$ cat src/rtl/data_sram_responder.sv
// Responder for the core data-memory port. It serves one request at a time
// from a single-port synchronous SRAM macro whose read latency is set by a
// parameter.
//
// Ports:
//   clk, rstb                      clock; asynchronous active-low reset
//   data_memory*                   core request (address, lanes, enable, we, wdata)
//                                  and response (rdata, busy, fault)
//   sram_csb/web/wmask/addr/din    registered SRAM strobes, all active for
//                                  exactly one cycle per access
//   sram_dout                      SRAM read data
module data_sram_responder #(
    parameter int unsigned ADDRESS_WIDTH = 11,
    parameter logic [31:0] BASE_ADDRESS  = 32'h0000_0000,
    parameter int unsigned SRAM_LATENCY  = 1  // legal range 1..3
) (
    input  logic                     clk,
    input  logic                     rstb,
    input  logic [31:0]              data_memoryAddress,
    input  logic [3:0]               data_memoryByteSelect,
    input  logic                     data_memoryEnable,
    input  logic                     data_memoryWriteEnable,
    input  logic [31:0]              data_memoryDataWrite,
    output logic [31:0]              data_memoryDataRead,
    output logic                     data_memoryBusy,
    output logic                     data_memoryAccessFault,
    output logic                     sram_csb,
    output logic                     sram_web,
    output logic [3:0]               sram_wmask,
    output logic [ADDRESS_WIDTH-3:0] sram_addr,
    output logic [31:0]              sram_din,
    input  logic [31:0]              sram_dout
);

    typedef enum logic [1:0] {StIdle, StIssue, StWait, StRespond} state_e;

    state_e                     state_q, state_d;
    logic [3:0]                 be_q, be_d;
    logic                       we_q, we_d;
    logic                       fault_q, fault_d;
    logic [31:0]                rdata_q, rdata_d;
    logic [1:0]                 cnt_q, cnt_d;
    logic                       csb_q, csb_d;
    logic                       web_q, web_d;
    logic [3:0]                 wmask_q, wmask_d;
    logic [ADDRESS_WIDTH-3:0]   saddr_q, saddr_d;
    logic [31:0]                din_q, din_d;

    logic                       in_range;
    logic [31:0]                lane_mask;
    logic                       unused_addr_bits;

    // Window decode covers every upper bit, so addresses never alias back in.
    assign in_range = data_memoryAddress[31:ADDRESS_WIDTH] == BASE_ADDRESS[31:ADDRESS_WIDTH];
    assign lane_mask = {{8{be_q[3]}}, {8{be_q[2]}}, {8{be_q[1]}}, {8{be_q[0]}}};
    assign unused_addr_bits = ^data_memoryAddress[1:0];

    always_comb begin
        state_d = state_q;
        be_d    = be_q;
        we_d    = we_q;
        fault_d = fault_q;
        rdata_d = rdata_q;
        cnt_d   = cnt_q;
        csb_d   = csb_q;
        web_d   = web_q;
        wmask_d = wmask_q;
        saddr_d = saddr_q;
        din_d   = din_q;
        unique case (state_q)
            StIdle: begin
                if (data_memoryEnable) begin
                    be_d = data_memoryByteSelect;
                    we_d = data_memoryWriteEnable;
                    if (!in_range || data_memoryByteSelect == 4'b0000) begin
                        fault_d = 1'b1;
                        state_d = StRespond;
                    end else begin
                        // Strobes are registered here so they are live during ISSUE.
                        csb_d   = 1'b0;
                        web_d   = !data_memoryWriteEnable;
                        wmask_d = data_memoryWriteEnable ? data_memoryByteSelect : 4'b0000;
                        saddr_d = data_memoryAddress[ADDRESS_WIDTH-1:2];
                        din_d   = data_memoryDataWrite;
                        state_d = StIssue;
                    end
                end
            end
            StIssue: begin
                csb_d = 1'b1;
                web_d = 1'b1;
                if (we_q) begin
                    state_d = StRespond;
                end else begin
                    cnt_d   = 2'(SRAM_LATENCY);
                    state_d = StWait;
                end
            end
            StWait: begin
                cnt_d = cnt_q - 2'd1;
                if (cnt_q == 2'd1) begin
                    rdata_d = sram_dout & lane_mask;
                    state_d = StRespond;
                end
            end
            StRespond: begin
                fault_d = 1'b0;
                rdata_d = '0;
                state_d = StIdle;
            end
            default: state_d = StIdle;
        endcase
    end

    always_ff @(posedge clk or negedge rstb) begin
        if (!rstb) begin
            state_q <= StIdle;
            be_q    <= '0;
            we_q    <= 1'b0;
            fault_q <= 1'b0;
            rdata_q <= '0;
            cnt_q   <= '0;
            csb_q   <= 1'b1;
            web_q   <= 1'b1;
            wmask_q <= '0;
            saddr_q <= '0;
            din_q   <= '0;
        end else begin
            state_q <= state_d;
            be_q    <= be_d;
            we_q    <= we_d;
            fault_q <= fault_d;
            rdata_q <= rdata_d;
            cnt_q   <= cnt_d;
            csb_q   <= csb_d;
            web_q   <= web_d;
            wmask_q <= wmask_d;
            saddr_q <= saddr_d;
            din_q   <= din_d;
        end
    end

    // Busy is forced low during reset so the core never sees a stall it cannot clear.
    always_comb begin
        data_memoryBusy = 1'b0;
        if (rstb) begin
            unique case (state_q)
                StIdle:    data_memoryBusy = data_memoryEnable;
                StIssue:   data_memoryBusy = 1'b1;
                StWait:    data_memoryBusy = 1'b1;
                StRespond: data_memoryBusy = 1'b0;
                default:   data_memoryBusy = 1'b0;
            endcase
        end
    end

    // rdata_q and fault_q are only non-zero in RESPOND.
    assign data_memoryDataRead    = rdata_q;
    assign data_memoryAccessFault = fault_q;
    assign sram_csb               = csb_q;
    assign sram_web               = web_q;
    assign sram_wmask             = wmask_q;
    assign sram_addr              = saddr_q;
    assign sram_din               = din_q;

endmodule

$ cat config.mk
export PLATFORM = ihp-sg13g2
export DESIGN_NAME = data_sram_responder
export DESIGN_NICKNAME = d
export VERILOG_FILES = /design/src/rtl/data_sram_responder.sv
export SDC_FILE = /design/constraint.sdc
export NUM_CORES = 1
export LEC_CHECK = 0
export BUFFER_PORTS_ARGS = -buffer_cell sg13g2_buf_2
export CAP_MARGIN = 20
export CELL_PAD_IN_SITES_DETAIL_PLACEMENT = 1
export CELL_PAD_IN_SITES_GLOBAL_PLACEMENT = 2
export CORE_UTILIZATION = 35
export CTS_BUF_LIST = sg13g2_buf_2 sg13g2_buf_4 sg13g2_buf_8
export DETAILED_ROUTE_END_ITERATION = 8
export PLACE_DENSITY_LB_ADDON = 0.12
export SETUP_SLACK_MARGIN = 0.1
export SYNTH_ARGS = -nofsm -noshare
export SYNTH_HDL_FRONTEND = slang
export SYNTH_SLANG_ARGS = --single-unit
$ cat constraint.sdc
create_clock -name clk -period 2.1 [get_ports clk]
set_input_delay 0.105 -clock clk [delete_from_list [all_inputs] [get_ports clk]]
set_output_delay 0.105 -clock clk [all_outputs]
set_load 0.02 [all_outputs]
# Word-level counts from Yosys, hierarchy flattened
# Index checks and enable logic that the tools add are counted.
dict set report word_totals {
  regBits 89
  output_inout_bits 81
  wordCells 62
}
dict set report classes {
  addsub 1
  n_eq_ne 9
  muxes 21
  bitwise_logic 2
  n_reduce_logical 18
}
# operator count
set ops {}
lappend ops {{$pmux W32 S2} 1}
lappend ops {{$and A32 B32 Y32} 1}
lappend ops {{$mux W32} 1}
lappend ops {{$logic_not A21 Y1} 1}
lappend ops {{$ne A2 B2 Y1 const B} 5}
lappend ops {{$reduce_and A3 Y1} 3}
lappend ops {{$mux W1} 8}
lappend ops {{$mux W2} 4}
lappend ops {{$pmux W2 S4} 1}
lappend ops {{$reduce_and A2 Y1} 4}
lappend ops {{$reduce_bool A2 Y1} 4}
lappend ops {{$pmux W1 S2} 3}
lappend ops {{$eq A2 B1 Y1 const B} 2}
lappend ops {{$eq A2 B2 Y1 const B} 2}
lappend ops {{$logic_not A4 Y1} 1}
lappend ops {{$mux W4} 1}
lappend ops {{$pmux W2 S2} 1}
lappend ops {{$pmux W1 S3} 1}
lappend ops {{$logic_not A1 Y1} 2}
lappend ops {{$logic_not A2 Y1} 1}
lappend ops {{$reduce_or A2 Y1} 1}
lappend ops {{$sub A2 B1 Y2 const B} 1}
lappend ops {{$logic_or A1 B1 Y1} 1}
lappend ops {{$not A1 Y1} 1}

# Longest topological paths before layout
# Gate-level depths: netlist (run 1).
dict set report depth {
  word_depth 6
  mapped_depth 7
  ltp_nobuf 4
}

# Least setup slack after synthesis (run 1)
# OpenSTA, ideal clock, no wires.
dict set report synth_timing {
  path_kind {register -> register}
  start {reg state_q[0]}
  end {reg saddr_q[0], in the netlist sram_addr[0]}
  t_arrival_ps 1093
  required_ps 1978
  slack_ps 885
  path_stages_with_launch 8
  n_path_buf 3
  period_less_slack_ps 1215
  cell_sequence {dfrbpq_1 -> buf_8 -> nor2_1 -> nand2_2 -> nor4_2 -> buf_8 -> buf_16 -> mux2_1}
}
dict set report synth_via {
  elab_chain_cells 2
}
# element line_no
set synth_lines {}
lappend synth_lines {{start, declared} 37} ;# state_e state_q, state_d;
lappend synth_lines {{start signal, assigned} 117} ;# state_q <= StIdle;
lappend synth_lines {{start signal, assigned} 129} ;# state_q <= state_d;
lappend synth_lines {{$logic_not A2 Y1} 70} ;# unique case (state_q)
lappend synth_lines {{$reduce_and A3 Y1 (no line)} --}
lappend synth_lines {{end signal, assigned} 138} ;# saddr_q <= saddr_d;
lappend synth_lines {{end, declared} 46} ;# logic [ADDRESS_WIDTH-3:0] saddr_q, saddr_d;
# No other way between the ends.
# A chain may end at the register's enable or synchronous reset.

# Worst setup path in the final report (run 1)
dict set report layout_timing {
  start {reg state_q[1]}
  end {reg din_q[23], in the netlist sram_din[23]}
}
dict set report layout_via {
  elab_chain_cells 2
}
# element line_no
set layout_lines {}
lappend layout_lines {{$logic_not A2 Y1} 70}
lappend layout_lines {{$reduce_and A3 Y1 (no line)} --}
lappend layout_lines {{end signal, assigned} 139} ;# din_q <= din_d;
lappend layout_lines {{end, declared} 47} ;# logic [31:0] din_q, din_d;
# No other way between the ends.

==> impl_metrics.ini, run 1 <==
[logic_synthesis]
synth_cells = 311
synthesis.area_um2 = 6930
synth.distinct_cells = 26
syn_avg_cell_area_um2 = 22.3
syn-num-nets = 415
ys_ff_latch = 89
synth_seq_area_share_pct = 62.9
synth_warnings = 1

[clock_tree]
hold_buffers = 0
clkLatencyLatePin_ns = 0.23
clock_sinks = 89
cts_resized = 0
cts_setup_buffers = 0
root_buffer = buf_8
cts_made_buffers = 17
cts_max_level = 4
clockBufferDepth = 2
cts_tree = built
clk_pin_slew_worst_paths_ns = 0.03

[final_layout]
nets = 634
diodes = 0
final_cells = 535
drive_gt1_share_pct = 40.6
post-route-util_pct = 47.3
syn_to_final_growth_pct = 30.1
fin_area_um2 = 9010

[global_route]
grt_max_degree = 17
grt_overflow = 0
grt_first_pass_wirelength_um = 24200
grt_pass1_vias = 3361
antenna_found_initial = 0
gr-usage-all-layers_pct = 7.18

[pwr]
vdd_drop_max_mv = 3.97
pwr-share-seq_pct = 57.6
sw_frac_of_total_pct = 24.9
p_switching_mw = 1.29
p_per_area_nw_per_um2 = 574
pwr-share-clk_pct = 19.9
p_int_mw = 3.88
power_leakage_nw = 637
p_comb_share_pct = 22.5

[timing]
worst_pin_slew_ns = 0.387
rsz0062_at_grt = no
fin_crit_ns = 1.60
fmax_mhz = 626
skew_ns = 0.00394
drv_fanout = 1
hold_slack_ns = 0.0458
tns_ns = 0
slew_viol_final = 0
setup_viol = 0
finalHoldViolCount = 0
fin_crit_sh_pct = 76.0
relSlewSlack_pct = 84.6

[critical_path]
worstPathMaxFanout = 8
reg2regPathDepth = 6
startpoint_type = register
crit_type = reg2reg
slowest_stage = nor4_2
path_cells = nor2_1, nand2_2, nor4_2, buf_8, buf_1, mux2_1
crit_buf_inv = 2
crit_required_ns = 2.21
cpPeakStageDelay_ns = 0.39
cp.arrival_ns = 1.71
cpLargestDelayFamily = simple AND/OR/NAND/NOR gates
rrSetupSlack_ns = 0.50
end_kind = register
timing.rr.end = sram_din[23]$_DFFE_PN0P_
r2r_start = state_q[1]$_DFFE_PN0P_

[floorplanning]
start_util_pct = 36.3
num_tap_cells = 0
rows = 36
floorplan.die_area_um2 = 30900
ios = 185
die_w_um = 176
die_h_um = 176
core_um2 = 19100

[placed_design]
place_hpwl_um = 13300
dpl_cell_area_um2 = 8570
place_inst = 511
gp_congestion = 0.598
port_buffers = 182

[routing]
detail_route.iter0.violations = 83
drt_pass1_iterations = 4
drt-total-wl_um = 16200
ant_nets = 0
num_vias = 2930
wl_per_cell_um = 30.2
drt-vias-per-instance = 5.48
drc = 0

[flow_run]
cap_violations = 0

[hold_path]
hp-start = sram_dout[13]
hold_path_class = in2reg
hold_depth = 3
min_to = data_memoryDataRead[13]$_DFFE_PN0P_

[run_status]
status = finished, violations left
failed_checks = fanout limit
layout by cell type (no fill, tap or decap), drive strengths merged:
cell	n
or3	1
or4	2
nor3	3
dfrbpq	89
nand2	73
a221oi	1
nand3	3
buf	235
o21ai	39
and2	8
nand2b	1
nor4	6
a21oi	2
nand3b	1
inv	11
a22oi	1
nor2	7
nand4	2
nor2b	1
mux2	49
worst reg2reg max path, delay by kind of cell, from the launching register on:
family	cells	stage delay [ns]
flops	1	0.19
mux	1	0.19
buf+inv	2	0.32
simple gates	3	0.79
power groups by stage:
stage          clock network, mW  registers (mW)  logic (mW)
3_5_place_dp                   0            3.01        1.19
2_1_floorplan                  0            3.14       0.549
3_3_place_gp                   0            2.99        1.16
5_1_grt                     1.13            3.01        1.31
6_report                    1.03            2.98        1.16
4_1_cts                     1.06            2.98        1.19
layout make-up:
type	instances	area [µm²]
multi-input cells	200	2210
repair buffers	218	1980
fillers	1301	10100
inverters	4	21.8
flip-flops and latches	89	4360
clock inverters	7	38.1
clock buffers	17	401
flip-flops by register name (all words and copies together), names as in the netlist:
signal / cells
sram_addr: 9
cnt_q: 2
we_q: 1
sram_din: 32
be_q: 4
sram_wmask: 4
data_memoryAccessFault: 1
data_memoryDataRead: 32
sram_web: 1
state_q: 2
sram_csb: 1
synth_stat cells:
master | number | share of area [%]
a21oi_1 | 2 | 0.26
a221oi_1 | 1 | 0.21
a22oi_1 | 1 | 0.16
and2_1 | 8 | 1.0
buf_1 | 11 | 1.2
buf_16 | 4 | 2.6
buf_8 | 3 | 1.0
dfrbpq_1 | 89 | 63
inv_1 | 4 | 0.31
mux2_1 | 44 | 12
mux2_2 | 5 | 1.4
nand2_1 | 72 | 7.5
nand2_2 | 1 | 0.16
nand2b_1 | 1 | 0.13
nand3_1 | 3 | 0.39
nand3b_1 | 1 | 0.18
nand4_1 | 2 | 0.31
nor2_1 | 7 | 0.73
nor2b_1 | 1 | 0.13
nor3_1 | 3 | 0.39
nor4_1 | 2 | 0.31
nor4_2 | 4 | 1.3
o21ai_1 | 39 | 5.1
or3_2 | 1 | 0.21
or4_1 | 1 | 0.21
or4_2 | 1 | 0.24
worst max-delay path by stage:
stage | slack [ns] | from | cells past startpoint | to
4_1_cts | 0.49 | state_q[1]$_DFFE_PN0P_ | 6 | sram_din[23]$_DFFE_PN0P_
6_report | 0.50 | state_q[1]$_DFFE_PN0P_ | 6 | sram_din[23]$_DFFE_PN0P_
3_3_place_gp | 0.45 | data_memoryAddress[13] | 7 | sram_din[23]$_DFFE_PN0P_
5_1_grt | 0.41 | state_q[0]$_DFFE_PN0P_ | 6 | sram_din[23]$_DFFE_PN0P_
3_5_place_dp | 0.41 | data_memoryAddress[13] | 7 | sram_din[23]$_DFFE_PN0P_
2_1_floorplan | 0.89 | state_q[0]$_DFFE_PN0P_ | 7 | sram_addr[0]$_DFFE_PN0P_
routing by layer:
metal / routed length (µm) / global-route usage (%)
Metal2: 8500 / 17.2
Metal3: 7620 / 12.1
Metal4: 46 / 0
Metal5: 0 / 0
cell families (layout without fill, tap and decap cells):
group | after synthesis | count (layout) | share of synthesized area, %
muxes | 49 | 49 | 13.0
and+or+nand+nor | 108 | 108 | 13.3
DFF | 89 | 89 | 62.9
AOI/OAI and AO/OA | 43 | 43 | 5.74
buffers and inverters | 22 | 246 | 5.11
through the flow:
step	total power [mW]	setup slack [ns]
4_1_cts	5.24	0.492
3_3_place_gp	4.15	0.447
5_1_grt	5.45	0.405
3_5_place_dp	4.19	0.412
2_1_floorplan	3.69	0.885
6_report	5.17	0.503
Note: power is estimated with default switching activity, not from simulation.
==> run 2, diff against run 1 <==
- ABC_AREA: not set -> 1
- CORE_UTILIZATION: 35 -> 31
- clock period: 2.1 -> 1.5 ns (I/O delays scaled with it)
==> run 2 against run 1 <==
The flow still finishes with violations (fanout limit). Critical endpoint is now sram_addr[3]$_DFFE_PN0P_. Maximum frequency rose by 24%. Utilization fell by 2.6 points. Highest routed layer unchanged. Synthesized area rose by 6.6%.
==> impl_metrics.ini, run 2 <==
[routing]
drt-vias-per-instance = 5.05
ant_nets = 0
drt_pass1_iterations = 4
wl_per_cell_um = 25.8
num_vias = 3679
detail_route.iter0.violations = 119
drt-total-wl_um = 18800
drc = 0

[pwr]
p_int_mw = 5.48
p_comb_share_pct = 24.4
vdd_drop_max_mv = 10.5
power_leakage_nw = 810
pwr-share-seq_pct = 55.8
p_switching_mw = 1.85
pwr-share-clk_pct = 19.8
sw_frac_of_total_pct = 25.3
p_per_area_nw_per_um2 = 705

[logic_synthesis]
synthesis.area_um2 = 7390
synth_common_cells = inv_1 (94), dfrbpq_1 (89), nor2_1 (69)
synth_area_leaders = dfrbpq_1 (59%), a21oi_2 (7.7%), inv_1 (6.9%)
synth_largest_area_cell = dfrbpq_1
synth_cells = 439
syn_avg_cell_area_um2 = 16.8
yosys.area.top_type_share_pct = 59.0
ys_ff_latch = 89
synth_warnings = 1
syn-num-nets = 543
synth.most_common_cell = inv_1
synth_seq_area_share_pct = 59.0
synth.distinct_cells = 20
ys.flop_type = dfrbpq_1

[floorplanning]
core_um2 = 23300
ios = 185
die_h_um = 189
start_util_pct = 31.7
floorplan.die_area_um2 = 35900
num_tap_cells = 0
die_w_um = 189
rows = 40

[critical_path]
crit_type = reg2reg
startpoint_type = register
crit_required_ns = 1.60
rrSetupSlack_ns = 0.21
end_kind = register
worstPathMaxFanout = 8
cp.arrival_ns = 1.40

[timing]
fmax_mhz = 774
slew_viol_final = 0
tns_ns = 0
fin_crit_ns = 1.29
rsz0062_at_grt = no
skew_ns = 0.00744
worst_pin_slew_ns = 0.389
fin_crit_sh_pct = 86.1
drv_fanout = 1
finalHoldViolCount = 0
setup_viol = 0
relSlewSlack_pct = 84.5

[global_route]
grt_max_degree = 17
gr-usage-all-layers_pct = 7.00
top_usage_layer = Metal2
antenna_found_initial = 0
metal4_usage_pct = 0
grt_first_pass_wirelength_um = 28100
grt_pass1_vias = 4093
grtUsagemetal2_pct = 17.6
grt_overflow = 0
use_metal3_pct = 11.1

[final_layout]
final_cells = 729
syn_to_final_growth_pct = 40.9
final_cell_mix = buf_2 (191), inv_1 (101), dfrbpq_1 (89)
nets = 828
drive_gt1_share_pct = 35.0
diodes = 0
mostFrequentLayoutCell = buf_2

[clock_tree]
cts_made_buffers = 17
cts_tree = built
cts_setup_buffers = 0
clk_pin_slew_worst_paths_ns = 0.03
root_buffer = buf_8
cts_max_level = 4
clockBufferDepth = 2
clock_sinks = 89
clkLatencyLatePin_ns = 0.24

[placed_design]
place_hpwl_um = 15000
gp_congestion = 0.565
port_buffers = 182
place_inst = 658

[hold_path]
hold_path_class = in2reg

[flow_run]
cap_violations = 0

[run_status]
failed_checks = fanout limit
status = finished, violations left
-- run 2: metal layers --
| metal | vias to the layer above | wire length [µm] |
|---|---|---|
| Metal5 | - | 0 |
| Metal3 | 9 | 8150 |
| Metal2 | 1655 | 10600 |
| Metal4 | 0 | 15 |
| Metal1 | 2015 | - |
-- run 2: final timing paths --
path | start | endpoint | cells after the start
max in group asynchronous | rstb | sram_addr[8]$_DFFE_PN0P_ | 3
max | state_q[0]$_DFFE_PN0P_ | sram_addr[3]$_DFFE_PN0P_ | 10
max reg2reg | state_q[0]$_DFFE_PN0P_ | sram_addr[3]$_DFFE_PN0P_ | 10
min | data_memoryAddress[5] | sram_addr[3]$_DFFE_PN0P_ | 3
min in group asynchronous | rstb | data_memoryDataRead[20]$_DFFE_PN0P_ | 1
min reg2reg | sram_wmask[2]$_DFFE_PN0P_ | sram_wmask[2]$_DFFE_PN0P_ | 2
-- run 2: what timing repair did --
item	in CTS	in global routing
hold buffers	29	18
hold endpoints to repair	29	18
setup endpoints to repair	0	1
gates resized for setup	0	1
-- run 2: through the flow --
stage | util, % | area [µm²] | total power, mW | hold WS, ns | worst slack [ns]
after floorplan | - | 7390 | 5.05 | 0.172 | 0.477
after global placement | 39.5 | 9190 | 5.82 | 0.243 | 0.211
after detailed placement | 39.5 | 9200 | 5.87 | 0.251 | 0.177
after CTS | 43.4 | 10100 | 7.39 | 0.000406 | 0.172
after global routing | 44.7 | 10400 | 7.73 | -0.00159 | 0.100
final | 44.7 | 10400 | 7.34 | 0.0131 | 0.208
-- run 2: power by group through the flow --
stage,clock network [mW],logic [mW],registers (mW)
floorplan,0,0.746,4.31
finish,1.45,1.79,4.09
detailed placement,0,1.74,4.13
CTS,1.50,1.80,4.10
global placement,0,1.70,4.12
global route,1.58,2.00,4.14
-- run 2: cell families after synthesis --
family	after synthesis	share of synthesized area, %
AOI/OAI and AO/OA	84	13.4
DFF	89	59.0
and+or+nand+nor	154	16.7
buffers and inverters	112	10.9
-- run 2: area by class of cell --
cell class	count	area, µm²
fillers	1647	12900
flip-flops and latches	89	4360
repair buffers	282	2860
multi-input cells	238	2220
inverters	96	530
clock buffers	17	401
clock inverters	7	38.1
-- run 2: worst max-delay path: stages, from the launching register on --
cell and delay (ns):
dfrbpq_1 0.23, nor2_2 0.14, inv_2 0.06, nor2_2 0.10
inv_4 0.04, nor2_2 0.08, buf_8 0.10, buf_4 0.10
buf_1 0.17, nor2_1 0.07, a21oi_1 0.07
==> run 3, diff against run 2 <==
==> constraint.sdc (replaced) <==
create_clock -name clk -period 1.5 [get_ports clk]
set_input_delay 0.15 -clock clk [delete_from_list [all_inputs] [get_ports clk]]
set_output_delay 0.15 -clock clk [all_outputs]
set_load 0.02 [all_outputs]
==> run 3 against run 2 <==
The run still ends with fanout limit unresolved. First-iteration DRC count shrank 17%. Sequential power is essentially flat. Setup slack gained 0.013 ns. Clock skew shrank 0.0032 ns. Flip-flop and latch count is the same. Register-to-register slack is essentially flat.
==> impl_metrics.ini, run 3 (synthesized netlist as in run 2, its figures left out) <==
[floorplanning]
die_w_um = 189
ios = 185
core_um2 = 23300
rows = 40
num_tap_cells = 0
die_h_um = 189
floorplan.die_area_um2 = 35900
start_util_pct = 31.7

[clock_tree]
clk_pin_slew_worst_paths_ns = 0.03
root_buffer = buf_8
clock_sinks = 89
clockBufferDepth = 2
hold_buffers = 0
clkLatencyLatePin_ns = 0.23
cts_tree = built
cts_max_level = 4
cts_made_buffers = 17

[critical_path]
cpPeakStageDelay_ns = 0.23
cp.arrival_ns = 1.39
crit_buf_inv = 5
startpoint_type = register
end_kind = register
cpLargestDelayFamily = buffers and inverters
cp_common_cell = nor2_2
worstPathMaxFanout = 8
slowest_stage = dfrbpq_1
crit_required_ns = 1.61
path_cells = nor2_2, inv_2, nor2_2, inv_4, nor2_2, buf_8, buf_8, buf_1, nor2_1, a21oi_2
crit_type = reg2reg

[placed_design]
place_hpwl_um = 15300
gp_congestion = 0.560
port_buffers = 182
dpl_cell_area_um2 = 9200

[flow_run]
cap_violations = 0

[pwr]
p_per_area_nw_per_um2 = 751
vdd_drop_max_mv = 6.39
power_mw = 7.24
power_leakage_nw = 847

[final_layout]
final_cell_mix = buf_2 (194), inv_1 (101), dfrbpq_1 (89)
diodes = 0
fin_area_um2 = 9640
mostFrequentLayoutCell = buf_2
nets = 777
drive_gt1_share_pct = 38.2
syn_to_final_growth_pct = 30.6
post-route-util_pct = 41.4

[run_status]
status = finished, violations left
failed_checks = fanout limit

[routing]
drc = 0
wl_per_cell_um = 26.8
drt-vias-per-instance = 5.11
num_vias = 3466
drt-total-wl_um = 18200
ant_nets = 0
detail_route.iter0.violations = 99
drt_pass1_iterations = 6

[global_route]
grt_pass1_vias = 3856
grt_max_degree = 17
antenna_found_initial = 0
grt_first_pass_wirelength_um = 27200
gr-usage-all-layers_pct = 6.86
grt_overflow = 0

[timing]
hold_slack_ns = 0.0798
fmax_mhz = 782
setup_viol = 0
skew_ns = 0.00420
fin_crit_sh_pct = 85.3
worst_pin_slew_ns = 0.400
fin_crit_ns = 1.28
slew_viol_final = 0
tns_ns = 0
finalHoldViolCount = 0
rsz0062_at_grt = no
relSlewSlack_pct = 84.0
drv_fanout = 1

[hold_path]
hold_path_class = in2reg
run 3: worst paths after layout:
path                                           start                                   to  slack (ns)  cells after the start
max                           state_q[0]$_DFFE_PN0P_             sram_din[26]$_DFFE_PN0P_        0.22                     10
min                            data_memoryAddress[4]             sram_addr[2]$_DFFE_PN0P_        0.08                      3
max reg2reg                   state_q[0]$_DFFE_PN0P_             sram_din[26]$_DFFE_PN0P_        0.22                     10
min reg2reg                sram_wmask[2]$_DFFE_PN0P_            sram_wmask[2]$_DFFE_PN0P_        0.29                      2
max in group asynchronous                       rstb             sram_din[15]$_DFFE_PN0P_        0.83                      3
min in group asynchronous                       rstb  data_memoryDataRead[20]$_DFFE_PN0P_        0.15                      1
run 3: tightest hold or removal path: cells and delay by family:
family	cells	cell delay [ns]
buffers and inverters	2	0.09
AO/OA/AOI/OAI	1	0.05
run 3: stage by stage:
stage	cells	setup WS, ns
floorplan	439	0.477
global placement	654	0.142
detailed placement	654	0.105
CTS	678	0.171
global route	678	0.105
finish	678	0.221
run 3: power by group:
part	total [mW]	switching, mW	internal, mW
Clock	1.45	0.608	0.839
Sequential	4.10	0.165	3.93
Combinational	1.70	1.06	0.638
run 3: final cells by class:
class | instances | area [µm²]
Clock buffer | 17 | 401
Inverter | 96 | 530
Multi-Input combinational cell | 238 | 2220
Fill cell | 1669 | 13700
Clock inverter | 7 | 38.1
Timing Repair Buffer | 231 | 2090
Sequential cell | 89 | 4360
run 3: metal layers:
metal	GRT usage (%)	part of all wire [%]	wire length [µm]	vias up
Metal1	-	-	-	1920
Metal5	0	0.055	10	-
Metal4	0	0.23	42	2
Metal3	11.1	44	8070	19
Metal2	17.0	55	10000	1525
run 3: repair_timing:
action,4_1_cts,5_1_grt
endpoints found under the hold margin,0,0
endpoints found under the setup margin,0,11
setup buffers,0,0
gates resized for setup,0,4
